==> src/rtl/pwm_pkg.sv <==
// Shared definitions for the PWM duty path: duty width, step width,
// ramp state type and the step-normalisation helper.
package pwm_pkg;

    localparam int DUTY_W = 8;
    localparam int STEP_W = 4;

    typedef enum logic [1:0] {
        IDLE      = 2'd0,
        RAMP_UP   = 2'd1,
        RAMP_DOWN = 2'd2
    } pwm_state_e;

    // A requested step of zero would stall a ramp forever, so it moves by one.
    function automatic logic [STEP_W-1:0] eff_step(input logic [STEP_W-1:0] stp);
        if (stp == STEP_W'(0)) begin
            return STEP_W'(1);
        end else begin
            return stp;
        end
    endfunction

endpackage

==> src/rtl/ramp_tick_gen.sv <==
// Ramp prescaler: counts 0..TICK_DIV-1 while run is high and flags the
// last count as a tick. clear restarts the count from zero.
module ramp_tick_gen #(
    parameter int TICK_DIV = 256,
    parameter int TICK_W   = 16
) (
    input  logic clk,
    input  logic rst_n,
    input  logic clear,
    input  logic run,
    output logic tick
);

    localparam logic [TICK_W-1:0] LAST = TICK_W'(TICK_DIV - 1);

    logic [TICK_W-1:0] r_count;

    // Prescaler count: clear wins, otherwise advance and wrap only while running.
    always_ff @(posedge clk or negedge rst_n) begin
        if (!rst_n) begin
            r_count <= {TICK_W{1'b0}};
        end else if (clear) begin
            r_count <= {TICK_W{1'b0}};
        end else if (run) begin
            if (r_count == LAST) begin
                r_count <= {TICK_W{1'b0}};
            end else begin
                r_count <= r_count + TICK_W'(1);
            end
        end else begin
            r_count <= r_count;
        end
    end

    assign tick = run && !clear && (r_count == LAST);

endmodule

==> src/rtl/pwm_duty_ramp.sv <==
// Duty ramp placed between the SPI register bank's duty output and the
// PWM peripheral's duty input. With ramp_en high the delivered duty walks
// toward target_duty by at most one step per prescaler tick; with ramp_en
// low the target passes straight through on the next clock.
module pwm_duty_ramp
    import pwm_pkg::*;
#(
    parameter int TICK_DIV = 256,
    parameter int TICK_W   = 16
) (
    input  logic              clk,
    input  logic              rst_n,
    input  logic [DUTY_W-1:0] target_duty,
    input  logic              ramp_en,
    input  logic [STEP_W-1:0] step,
    output logic [DUTY_W-1:0] pwm_duty_cycle,
    output logic              busy,
    output logic              done
);

    pwm_state_e        r_state;
    logic [DUTY_W-1:0] r_duty;
    logic              r_busy;
    logic              r_done;

    pwm_state_e        w_state_nxt;
    logic [DUTY_W-1:0] w_duty_nxt;
    logic              w_done_nxt;
    logic              w_busy_nxt;
    logic              w_clear;
    logic              w_run;
    logic              w_tick;
    logic [STEP_W-1:0] w_step;
    logic [DUTY_W:0]   w_up_sum;
    logic signed [DUTY_W:0] w_dn_diff;
    logic [DUTY_W-1:0] w_up_duty;
    logic [DUTY_W-1:0] w_dn_duty;
    logic [DUTY_W-1:0] w_step_duty;
    logic              w_want_up;
    logic              w_want_dn;

    assign w_run  = (r_state != IDLE);
    assign w_step = eff_step(step);

    ramp_tick_gen #(
        .TICK_DIV (TICK_DIV),
        .TICK_W   (TICK_W)
    ) u_tick (
        .clk   (clk),
        .rst_n (rst_n),
        .clear (w_clear),
        .run   (w_run),
        .tick  (w_tick)
    );

    // Step arithmetic is one bit wider than the duty so it can neither wrap
    // past 255 nor below 0; the result is clamped to the target.
    assign w_up_sum    = {1'b0, r_duty} + {{(DUTY_W + 1 - STEP_W){1'b0}}, w_step};
    assign w_dn_diff   = $signed({1'b0, r_duty}) - $signed({{(DUTY_W + 1 - STEP_W){1'b0}}, w_step});
    assign w_up_duty   = (w_up_sum > {1'b0, target_duty}) ? target_duty : w_up_sum[DUTY_W-1:0];
    assign w_dn_duty   = (w_dn_diff < $signed({1'b0, target_duty})) ? target_duty : w_dn_diff[DUTY_W-1:0];
    assign w_want_up   = (target_duty > r_duty);
    assign w_want_dn   = (target_duty < r_duty);
    assign w_step_duty = w_want_up ? w_up_duty : w_dn_duty;

    // Next-state, next-duty and completion decode; direction is re-judged
    // every cycle so a moving target is tracked without restarting the tick.
    always_comb begin
        w_state_nxt = r_state;
        w_duty_nxt  = r_duty;
        w_done_nxt  = 1'b0;
        w_clear     = 1'b0;
        if (!ramp_en) begin
            w_state_nxt = IDLE;
            w_duty_nxt  = target_duty;
            w_clear     = 1'b1;
        end else begin
            case (r_state)
                IDLE: begin
                    if (w_want_up) begin
                        w_state_nxt = RAMP_UP;
                        w_clear     = 1'b1;
                    end else if (w_want_dn) begin
                        w_state_nxt = RAMP_DOWN;
                        w_clear     = 1'b1;
                    end else begin
                        w_state_nxt = IDLE;
                    end
                end
                RAMP_UP, RAMP_DOWN: begin
                    if (!w_want_up && !w_want_dn) begin
                        w_state_nxt = IDLE;
                        w_done_nxt  = 1'b1;
                    end else if (w_tick) begin
                        w_duty_nxt = w_step_duty;
                        if (w_step_duty == target_duty) begin
                            w_state_nxt = IDLE;
                            w_done_nxt  = 1'b1;
                        end else begin
                            w_state_nxt = w_want_up ? RAMP_UP : RAMP_DOWN;
                        end
                    end else begin
                        w_state_nxt = w_want_up ? RAMP_UP : RAMP_DOWN;
                    end
                end
                default: begin
                    w_state_nxt = IDLE;
                    w_clear     = 1'b1;
                end
            endcase
        end
    end

    assign w_busy_nxt = (w_state_nxt != IDLE);

    // State and registered outputs; busy and done come straight from flops.
    always_ff @(posedge clk or negedge rst_n) begin
        if (!rst_n) begin
            r_state <= IDLE;
            r_duty  <= {DUTY_W{1'b0}};
            r_busy  <= 1'b0;
            r_done  <= 1'b0;
        end else begin
            r_state <= w_state_nxt;
            r_duty  <= w_duty_nxt;
            r_busy  <= w_busy_nxt;
            r_done  <= w_done_nxt;
        end
    end

    assign pwm_duty_cycle = r_duty;
    assign busy           = r_busy;
    assign done           = r_done;

endmodule
==> config.mk <==
export PLATFORM = asap7
export DESIGN_NAME = pwm_duty_ramp
export DESIGN_NICKNAME = d
export VERILOG_FILES = /design/src/rtl/pwm_pkg.sv /design/src/rtl/ramp_tick_gen.sv /design/src/rtl/pwm_duty_ramp.sv
export SDC_FILE = /design/constraint.sdc
export NUM_CORES = 1
export LEC_CHECK = 0
export BUFFER_PORTS_ARGS = -buffer_cell BUFx2_ASAP7_75t_R
export CORE_MARGIN = 2
export CORE_UTILIZATION = 60
export CORNER = TC
export CTS_BUF_LIST = BUFx8_ASAP7_75t_R
export DETAILED_ROUTE_END_ITERATION = 16
export HOLD_SLACK_MARGIN = 10.0
export PLACE_DENSITY = 0.81
export SYNTH_ARGS = -nofsm -noshare
export SYNTH_HDL_FRONTEND = slang
export SYNTH_SLANG_ARGS = --single-unit
==> constraint.sdc <==
# times in ps, capacitances in fF
create_clock -name clk -period 760 [get_ports clk]
set_clock_uncertainty 20 [all_clocks]
set_input_delay 152 -clock clk [delete_from_list [all_inputs] [get_ports clk]]
set_output_delay 152 -clock clk [all_outputs]
set_load 0.5 [all_outputs]
==> Word level (Yosys, flattened, before mapping) <==
Index checks and enable logic that the tools add are counted.
Widths: inputs -> output; s select.
{ "totals": {"regBits": 28, "inputBits": 15, "out_inout_bits": 10, "elab_cells": 60} }
{ "classes": {"n_addsub": 3, "magnitude_cmp": 4, "eq_ne": 7, "muxes": 28, "reduce_logical": 13} }
{ "op_table": {"columns": ["cell", "n"], "rows": [
  ["$mux 8", 7],
  ["$mux 16", 3],
  ["$add 16x1->16 const B", 1],
  ["$eq 16x8->1 const B", 1],
  ["$mux 2", 7],
  ["$add 8x4->9", 1],
  ["$gt 9x8->1", 1],
  ["$lt 9x9->1", 1],
  ["$sub 8x4->9", 1],
  ["$eq 8x8->1", 1],
  ["$gt 8x8->1", 1],
  ["$lt 8x8->1", 1],
  ["$mux 1", 8],
  ["$reduce_bool 2->1", 3],
  ["$logic_not 4->1", 1],
  ["$mux 4", 1],
  ["$ne 2x1->1 const B", 2],
  ["$pmux 2 s2", 1],
  ["$logic_and 1x1->1", 3],
  ["$logic_not 1->1", 3],
  ["$reduce_and 3->1", 1],
  ["$eq 2x1->1 const B", 1],
  ["$eq 2x2->1 const B", 1],
  ["$logic_not 2->1", 1],
  ["other kinds (3)", 3]
]} }

==> Depth between registers and ports, before layout <==
Gate-level depths: netlist of the first run.
{ "logic_depth": {"word_depth": 13, "ltp_mapped": 16, "mapped_depth_nobuf": 14} }

==> Hierarchy <==
A second synthesis of the first run with hierarchy kept.
{ "hier_totals": {"hier_cells": 401, "area_unflattened_um2": 50.053} }
{ "modules_own_cells": {"columns": ["mod", "n_inst", "cells_per_inst", "area_per_inst_um2", "seq_area_each_um2"], "rows": [
  ["pwm_duty_ramp", 1, 322, 37.164, 4.549],
  ["ramp_tick_gen", 1, 79, 12.889, 6.065]
]} }

==> Least setup slack after synthesis of the first run <==
No wires, ideal clock.
{ "synth_timing": {"path_kind": "input-to-reg", "start": "input step[3]", "end": "register r_done, in the netlist done", "setup_ps": 28.3, "arrival_ps": 601.3, "required_time_ps": 711.7, "setup_slack_ps": 110.4, "cell_stages": 16, "n_path_buf": 2, "cell_sequence": "BUFx6f -> NOR3x2 -> OAI21x1 -> FAx1 -> MAJx2 -> OA21x2 -> XNOR2x2 -> AO22x1 -> AO31x2 -> OA21x2 -> NOR3x1 -> BUFx3 -> OA21x2 -> AO211x2 -> OR5x2 -> AOI21x1"} }
{ "synth_between": {"elab_chain_cells": 12, "word_cells_on_any_way": 15, "classes_between": "add/sub (2); order compare (2); eq/ne (1); mux (9); reduce/logical (1)"} }
{ "synth_lines": {"columns": ["element", "line_no", "source"], "rows": [
  ["start: declaration", "pwm_duty_ramp.sv:15", "input logic [STEP_W-1:0] step,"],
  ["$logic_not 4->1", "pwm_pkg.sv:16", "if (stp == STEP_W'(0)) begin"],
  ["$mux 4 (*)", "pwm_pkg.sv:16", null],
  ["$sub 8x4->9 / $add 8x4->9 (equally long branches)", "pwm_duty_ramp.sv:59, pwm_duty_ramp.sv:58", null],
  ["$lt 9x9->1 / $gt 9x8->1 (equally long branches)", "pwm_duty_ramp.sv:61, pwm_duty_ramp.sv:60", null],
  ["$mux 8 (on tied branches)", "pwm_duty_ramp.sv:61, pwm_duty_ramp.sv:60", null],
  ["$mux 8 (*)", "pwm_duty_ramp.sv:64", "assign w_step_duty = w_want_up ? w_up_duty : w_dn_duty;"],
  ["$eq 8x8->1 (*)", "pwm_duty_ramp.sv:96", "if (w_step_duty == target_duty) begin"],
  ["$mux 1 (*)", "pwm_duty_ramp.sv:96", null],
  ["$mux 1 (*)", "pwm_duty_ramp.sv:94", "end else if (w_tick) begin"],
  ["$mux 1 (*)", "pwm_duty_ramp.sv:91", "if (!w_want_up && !w_want_dn) begin"],
  ["$mux 1 (*)", "pwm_duty_ramp.sv:78", "case (r_state)"],
  ["$mux 1 (*)", "pwm_duty_ramp.sv:73", "if (!ramp_en) begin"],
  ["named net w_done_nxt", "pwm_duty_ramp.sv:28", "logic w_done_nxt;"],
  ["end signal: assignment", "pwm_duty_ramp.sv:127", "r_done <= w_done_nxt;"],
  ["end: declaration", "pwm_duty_ramp.sv:24", "logic r_done;"]
]} }
Mark *: on every way through the listed nets, which the timed path passes. The rest lies on a longest branch.
A chain may end at the register's enable or synchronous reset.

==> Worst setup path after layout of the first run <==
Same ends and word-level chain as after synthesis.

==> results.json, run 1 <==
{
  "status": "finished, final reports clean",
  "fillers": 412,
  "cts-root-buf": "BUFx8",
  "final_nets": 403,
  "clkTransAtPathRegs_ps": 18,
  "yosys_warnings": 1,
  "ir_drop_v": 0.00112,
  "gp_congestion": 0.625,
  "clockPowerShare": 0.204,
  "hpwl_um": 698,
  "via_count": 3457,
  "crit_path_start_kind": "input pin",
  "port_buffers": 24,
  "dpl-instance-area_um2": 47.9,
  "post_drt_wl_per_cell_um": 2.02,
  "path_cells": "BUFx2 > NOR3x2 > OAI21x1 > FAx1 > MAJx2 > OA21x2 > XNOR2x2 > AO22x1 > AO31x2 > OA21x2 > NOR3x1 > AO221x2 > AO221x1 > OR5x2 > AOI21x1",
  "path_common_cell": "OA21x2",
  "finalWirelength_um": 902,
  "power.total_uw": 151,
  "worst_pin_slew_ps": 129,
  "synth_most_common_cell": "INVx1",
  "cts.sinks": 28,
  "die_w_um": 12.7,
  "worstPathRequired_ps": 765,
  "hold_class": "register to register",
  "core_um2": 72.3,
  "arrival_ps": 681,
  "syn2layout_area_growth_pct": 6.31,
  "yosys-top-cells-area": "DFFASRHQNx1 23%, AO21x1 6.1%, OA21x2 5.8%, AO221x2 4.9%, XNOR2x2 4.9%",
  "synth_top_cell_area_share": 0.232,
  "comb_power_share": 0.564,
  "numPlacedInstances": 443,
  "start_util": 0.632,
  "p_per_area_mw_per_mm2": 3110,
  "synth-main-ff-cell": "DFFASRHQNx1",
  "ios": 25,
  "drive_above_1_share": 0.395,
  "cts_buffers": 3,
  "maxSlewViolCount": 0,
  "setup_viol": 0,
  "rows": 31,
  "post-route-period-util": 0.890,
  "slowest_stage": "AO221x2",
  "synthArstFlopShare": 1.00,
  "grt_remaining_overflow": 0,
  "postCtsHoldBufs": 0,
  "synth_area_leader_cell": "DFFASRHQNx1",
  "drtIter0Drc": 127,
  "postRouteAntennaNets": 0,
  "drv_cap": 0,
  "first_pass_iters": 4,
  "vias_per_cell": 7.73,
  "cts_tree": "done",
  "maxSlewHeadroom": 0.597,
  "avgSynthCellArea_um2": 0.129,
  "cts_htree_levels": 1,
  "ys_ff_latch": 28,
  "first_global_vias": 3032,
  "grt.total_usage": 0.0655,
  "ys_seq_area_frac": 0.232,
  "cp_slowest_stage_delay_ps": 55,
  "rsz0062_at_grt": "no",
  "final.setup.tns_ps": 0,
  "insertedDiodeCount": 0,
  "critPathMaxFanout": 19,
  "p_switching_uw": 61.5,
  "grt_max_degree": 29,
  "clk_path_buf_depth": 2,
  "die_y_um": 12.7,
  "power.leakage_nw": 33.4,
  "post_cts_resize_count": 0,
  "drc": 0,
  "max_clock_freq_mhz": 1480,
  "min_period_ps": 676,
  "syn_inst": 355,
  "cp-end-kind": "register",
  "grt_pass1_wl_um": 1460,
  "ys_types": 50,
  "crit_buf_inv": 1,
  "hold_viol": 0,
  "netSwitchingFraction": 0.407,
  "fp.dieArea_um2": 162,
  "clk_latency_ps": 47,
  "cts_setup_buffers": 0,
  "crit_type": "input pin to register",
  "intPower_uw": 89.7,
  "critPathTopFamily": "compound AO/OA/AOI/OAI gates",
  "seq_power_share": 0.233,
  "fin_area_um2": 48.6,
  "stdcell_count": 447,
  "synthTopCellsByCount": "33 x INVx1, 32 x AO21x1, 28 x DFFASRHQNx1",
  "netlist_area_um2": 45.7
}
registers in the layout, summed over array words and instances (netlist names):
signal,flops
pwm_duty_cycle,8
done,1
r_state,2
busy,1
u_tick.r_count,16
worst paths after layout:
| kind | slack, ps | cells after the start | from | to |
|---|---|---|---|---|
| min reg2reg | 43 | 1 | u_tick.r_count[8]$_DFFE_PN0P_ | u_tick.r_count[8]$_DFFE_PN0P_ |
| max reg2reg | 119 | 13 | pwm_duty_cycle[1]$_DFFE_PN0P_ | done$_DFF_PN0_ |
| max | 84 | 15 | step[3] | done$_DFF_PN0_ |
| min in group asynchronous | 101 | 1 | rst_n | u_tick.r_count[13]$_DFFE_PN0P_ |
| max in group asynchronous | 591 | 1 | rst_n | u_tick.r_count[1]$_DFFE_PN0P_ |
| min | 43 | 1 | u_tick.r_count[8]$_DFFE_PN0P_ | u_tick.r_count[8]$_DFFE_PN0P_ |
final cells by class:
cell class	instances	area (um^2)	area share
clock buffers	4	0.700	0.0144
inverters	36	1.63	0.0336
multi-input cells	264	30.8	0.633
flip-flops and latches	28	10.6	0.218
well taps	62	1.81	0.0372
tie cells	28	1.22	0.0252
repair buffers	25	1.84	0.0378
cells by family after synthesis:
kind of cell             after synthesis  share of synthesized area
XOR/XNOR                              25                     0.0883
AND/OR/NAND/NOR                       95                      0.196
AO/OA/AOI/OAI                        137                      0.365
buffers and inverters                 62                     0.0934
adder cells (fa/ha/maj)                7                     0.0233
flip-flops                            28                      0.232
other                                  1                   0.000957
per-stage QoR:
stage                      util  setup slack (ps)  hold slack, ps
final                     0.672              83.6            42.9
after floorplan               -               110            40.2
after global placement    0.663              47.3            42.3
after detailed placement  0.663              39.1            43.2
after global routing      0.672              69.9            45.2
after CTS                 0.672              89.8            42.7
cell usage in the layout (no fill, tap or decap), types with 3 or more instances in the layout:
cell,count
OA31x2,3
AND2x2,20
AND3x2,3
AO22x1,8
AO32x1,6
OR3x1,12
OAI21x1,18
OR2x2,10
BUFx2,24
OR4x1,3
AND4x1,6
AOI22x1,5
BUFx8,4
INVx1,33
AO21x1,32
NAND2x1,17
MAJx2,5
DFFASRHQNx1,28
NOR2x1,8
AOI21x1,4
OA211x2,5
TIEHIx1,28
AO221x2,14
OA21x2,26
XOR2x2,9
AND3x1,7
AO221x1,6
XNOR2x2,14
power groups by stage:
stage | logic, mW | clock network (mW) | registers, mW
final | 0.0852 | 0.0308 | 0.0352
after global routing | 0.0885 | 0.0327 | 0.0354
after CTS | 0.0847 | 0.0311 | 0.0352
after detailed placement | 0.0845 | 0 | 0.0359
after global placement | 0.0839 | 0 | 0.0358
after floorplan | 0.0811 | 0 | 0.0329
layer usage:
metal  vias up  routed length, um  part of all wire  global-route usage
M1        1314                  -                 -                   -
M2        1910                359              0.40               0.165
M3         219                435              0.48               0.127
M4          14                 91              0.10              0.0155
M5           0                 15             0.017             0.00945
M6           0                  0                 0                   0
M7           -                  0                 0                   0
Note: power is estimated with default switching activity, not from simulation.
==> run 2, diff against run 1 <==
Clock period 760 ps to 630 ps, I/O delays scaled along.
==> results.json, run 2 (synthesized netlist as in run 1, its figures left out) <==
{
  "status": "finished, final reports clean",
  "whs_endpoint": "u_tick.r_count[8]$_DFFE_PN0P_",
  "finalWirelength_um": 927,
  "max_clock_freq_mhz": 1720,
  "top_register": "u_tick.r_count",
  "power.total_uw": 189,
  "insertedDiodeCount": 0,
  "post_cts_resize_count": 0,
  "grt_pass1_wl_um": 1500,
  "die_y_um": 12.7,
  "postRouteAntennaNets": 0,
  "hpwl_um": 720,
  "worstHoldPathCells": 1,
  "syn2layout_area_growth_pct": 9.12,
  "cp-end-kind": "register",
  "grt_max_degree": 29,
  "die_w_um": 12.7,
  "layout_common_cells": "33 x INVx1, 32 x AO21x1, 28 x DFFASRHQNx1, 28 x TIEHIx1, 26 x OA21x2",
  "layout_commonest_cell": "INVx1",
  "r2r_cells": 14,
  "wirelength_m2_um": 351,
  "first_global_vias": 3138,
  "fin_area_um2": 49.9,
  "cts_buffers": 3,
  "r2r_setup_slack_ps": 48,
  "rsz0062_at_grt": "no",
  "grt_remaining_overflow": 0,
  "p_per_area_mw_per_mm2": 3780,
  "drc": 0,
  "arrival_ps": 590,
  "ir_drop_v": 0.00150,
  "via_count": 3595,
  "p_switching_uw": 75.9,
  "final_nets": 417,
  "power.leakage_nw": 35.1,
  "crit_type": "register to register",
  "worst_pin_slew_ps": 132,
  "fp.dieArea_um2": 162,
  "dr_wl_m3_um": 466,
  "core_um2": 72.3,
  "start_util": 0.632,
  "first_pass_iters": 4,
  "postCtsHoldBufs": 0,
  "cts.sinks": 28,
  "drv_cap": 0,
  "cts_setup_buffers": 0,
  "fillers": 400,
  "clockPowerShare": 0.196,
  "port_buffers": 24,
  "maxSlewHeadroom": 0.587,
  "setup_viol": 0,
  "finish.utilization": 0.690,
  "stdcell_count": 461,
  "intPower_uw": 113,
  "min_period_ps": 582,
  "r2r-end": "done$_DFF_PN0_",
  "vias_per_cell": 7.80,
  "largest_reg_flops": 16,
  "crit_path_start_kind": "register",
  "critPathMaxFanout": 19,
  "netSwitchingFraction": 0.403,
  "worst_hold_slack_ps": 45.2,
  "clk_latency_ps": 48,
  "grt.total_usage": 0.0668,
  "numPlacedInstances": 457,
  "clkTransAtPathRegs_ps": 18,
  "seq_power_share": 0.221,
  "clk_path_buf_depth": 2,
  "rows": 31,
  "m4_length_um": 97,
  "cts_tree": "done",
  "maxSlewViolCount": 0,
  "gp_congestion": 0.610,
  "worstPathRequired_ps": 638,
  "cts-root-buf": "BUFx8",
  "drtIter0Drc": 157,
  "hold_viol": 0,
  "ios": 25,
  "cts_htree_levels": 1,
  "hold_class": "register to register",
  "post-route-period-util": 0.924,
  "drive_above_1_share": 0.416,
  "dpl-instance-area_um2": 49.2,
  "post_drt_wl_per_cell_um": 2.01,
  "comb_power_share": 0.583,
  "hold_start": "u_tick.r_count[8]$_DFFE_PN0P_",
  "r2r_start": "pwm_duty_cycle[1]$_DFFE_PN0P_"
}
==> run 2: cell count changes in the layout (fill, tap and decap cells not counted), sizes merged <==
cell	before	now
BUF	29	43
==> run 2: power groups by stage <==
stage	logic, mW	clock network, mW	registers [mW]
final	0.110	0.0370	0.0417
after CTS	0.109	0.0373	0.0417
after floorplan	0.0978	0	0.0397
after detailed placement	0.108	0	0.0425
after global routing	0.114	0.0385	0.0419
after global placement	0.107	0	0.0425
==> run 2: how the worst max path moves through the flow <==
stage | endpoint | from | slack (ps)
global route | done$_DFF_PN0_ | step[1] | 29
floorplan | done$_DFF_PN0_ | step[3] | 6
finish | done$_DFF_PN0_ | pwm_duty_cycle[1]$_DFFE_PN0P_ | 48
detailed placement | done$_DFF_PN0_ | step[1] | -3
CTS | done$_DFF_PN0_ | step[1] | 48
global placement | done$_DFF_PN0_ | step[1] | 5
==> run 2: cell type report <==
cell class | instances | area [um^2] | area share
well taps | 62 | 1.81 | 0.0362
multi-input cells | 264 | 30.8 | 0.617
flip-flops and latches | 28 | 10.6 | 0.213
tie cells | 28 | 1.22 | 0.0245
inverters | 36 | 1.63 | 0.0327
clock buffers | 4 | 0.700 | 0.0140
repair buffers | 39 | 3.12 | 0.0625
==> run 2: worst max-delay path, stage by stage, from the launching register on <==
cell and delay, ps:
DFFASRHQNx1 84, INVx1 50, FAx1 41, MAJx2 40, OA21x2 32, XNOR2x2 32, AO22x1 26, AO31x2 24
OA21x2 27, NOR3x1 18, BUFx6f 26, AO22x1 35, OA21x2 26, OR5x2 61, AOI21x1 15
==> run 2: per-stage QoR <==
stage / setup TNS [ps] / worst slack [ps]
floorplan: 0 / 6.38
global placement: 0 / 4.79
detailed placement: -3.17 / -3.17
CTS: 0 / 48.5
global route: 0 / 28.8
finish: 0 / 48.0
==> run 2: routing by layer <==
metal	track usage	part of all wire	vias up
M1	-	-	1340
M2	0.160	0.38	1980
M3	0.138	0.50	259
M4	0.0146	0.10	16
M5	0.00846	0.013	0
M6	0	0	0
M7	0	0	-
==> run 3, diff against run 2 <==
Settings changed: CORE_UTILIZATION 60 to 40, CTS_CLUSTER_DIAMETER set to 30, PLACE_DENSITY 0.81 to 0.59.
==> results.json, run 3 (synthesized netlist as in run 1, its figures left out) <==
{
  "setup_slack_ps": 49.5,
  "grt_pass1_wl_um": 1590,
  "post_drt_wl_per_cell_um": 2.09,
  "status": "finished, final reports clean",
  "crit_path_start_kind": "register",
  "cts_setup_buffers": 0,
  "grt_remaining_overflow": 0,
  "worst_pin_slew_ps": 132,
  "cts_buffers": 3,
  "fp.dieArea_um2": 216,
  "port_buffers": 24,
  "via_count": 3525,
  "grt.total_usage": 0.0554,
  "ir_drop_v": 0.00138,
  "hold_viol": 0,
  "top_register": "u_tick.r_count",
  "die_y_um": 14.7,
  "cts_htree_levels": 1,
  "rsz0062_at_grt": "no",
  "r2r_cells": 14,
  "drtIter0Drc": 128,
  "postRouteAntennaNets": 0,
  "dr_wl_m3_um": 492,
  "r2r-end": "done$_DFF_PN0_",
  "gp_congestion": 0.568,
  "finalWirelength_um": 1010,
  "layout_common_cells": "33 x INVx1, 32 x AO21x1, 28 x DFFASRHQNx1, 28 x TIEHIx1, 26 x OA21x2",
  "multi_input_area_um2": 30.8,
  "worst_hold_slack_ps": 42.8,
  "maxSlewViolCount": 0,
  "stdcell_count": 482,
  "wirelength_m2_um": 402,
  "die_w_um": 14.7,
  "core_um2": 112,
  "finish.utilization": 0.453,
  "min_period_ps": 580,
  "power.total_uw": 188,
  "final.setup.tns_ps": 0,
  "power.leakage_nw": 35.5,
  "r2r_start": "pwm_duty_cycle[0]$_DFFE_PN0P_",
  "cp-end-kind": "register",
  "worstPathRequired_ps": 637,
  "critPathLaunch": "pwm_duty_cycle[0]$_DFFE_PN0P_",
  "post-route-period-util": 0.921,
  "clk_path_buf_depth": 2,
  "r2r_setup_slack_ps": 50,
  "dpl-instance-area_um2": 50.1,
  "drv_cap": 0,
  "clk_latency_ps": 47,
  "maxSlewHeadroom": 0.587,
  "crit_type": "register to register",
  "start_util": 0.408,
  "seq_area_um2": 10.6,
  "insertedDiodeCount": 0,
  "dp_slack_ps": 0.728,
  "fillers": 604,
  "largest_reg_flops": 16,
  "cts.sinks": 28,
  "first_global_vias": 3177,
  "hold_class": "register to register",
  "max_clock_freq_mhz": 1720,
  "arrival_ps": 588,
  "m4_length_um": 94,
  "cts-root-buf": "BUFx8",
  "drc": 0,
  "layout_commonest_cell": "INVx1",
  "drive_above_1_share": 0.423,
  "final_nets": 422,
  "cts_tree": "done",
  "worstSetupEndpoint": "done$_DFF_PN0_",
  "syn2layout_area_growth_pct": 10.9,
  "vias_per_cell": 7.31,
  "fin_area_um2": 50.7,
  "critPathMaxFanout": 19,
  "grt_max_degree": 29,
  "postCtsHoldBufs": 0,
  "post_cts_resize_count": 0,
  "hpwl_um": 785,
  "setup_viol": 0,
  "numPlacedInstances": 478,
  "rows": 39,
  "ios": 25,
  "clkTransAtPathRegs_ps": 19,
  "first_pass_iters": 4,
  "p_per_area_mw_per_mm2": 3710
}
## run 3: metal layers
| layer | share of wire | track usage | vias up |
|---|---|---|---|
| M1 | - | - | 1351 |
| M2 | 0.40 | 0.130 | 1990 |
| M3 | 0.49 | 0.113 | 172 |
| M4 | 0.094 | 0.0151 | 12 |
| M5 | 0.015 | 0.00944 | 0 |
| M6 | 0 | 0 | 0 |
| M7 | 0 | 0 | - |
## run 3: final cells by class
| type | instances | share of cell area |
|---|---|---|
| inverters | 36 | 0.0322 |
| clock buffers | 3 | 0.0104 |
| repair buffers | 44 | 0.0702 |
| well taps | 78 | 0.0449 |
| clock inverters | 1 | 0.00144 |
| tie cells | 28 | 0.0242 |
| multi-input cells | 264 | 0.607 |
| flip-flops and latches | 28 | 0.209 |
## run 3: worst min path at each step
stage | to | cells past startpoint | startpoint
2_1_floorplan | u_tick.r_count[8]$_DFFE_PN0P_ | 1 | u_tick.r_count[8]$_DFFE_PN0P_
3_3_place_gp | u_tick.r_count[8]$_DFFE_PN0P_ | 1 | u_tick.r_count[8]$_DFFE_PN0P_
3_5_place_dp | u_tick.r_count[8]$_DFFE_PN0P_ | 1 | u_tick.r_count[8]$_DFFE_PN0P_
4_1_cts | u_tick.r_count[8]$_DFFE_PN0P_ | 1 | u_tick.r_count[8]$_DFFE_PN0P_
5_1_grt | u_tick.r_count[8]$_DFFE_PN0P_ | 1 | u_tick.r_count[8]$_DFFE_PN0P_
6_report | u_tick.r_count[8]$_DFFE_PN0P_ | 1 | u_tick.r_count[8]$_DFFE_PN0P_
## run 3: worst max-delay path: stages, from the launching register on
cell and delay [ps]:
DFFASRHQNx1 100, OAI21x1 36, FAx1 39, MAJx2 35
MAJx2 29, XNOR2x2 40, NAND2x1 16, OA211x2 29
OA21x2 27, NOR3x1 17, BUFx6f 27, AO221x2 37
AO221x1 33, OR5x2 54, AOI21x1 15
## run 3: power breakdown
group | switching, mW | leakage (nW) | total [mW] | internal (mW)
Sequential | 0.00502 | 4.29 | 0.0416 | 0.0366
Combinational | 0.0559 | 30.4 | 0.113 | 0.0567
Clock | 0.0170 | 0.793 | 0.0340 | 0.0170
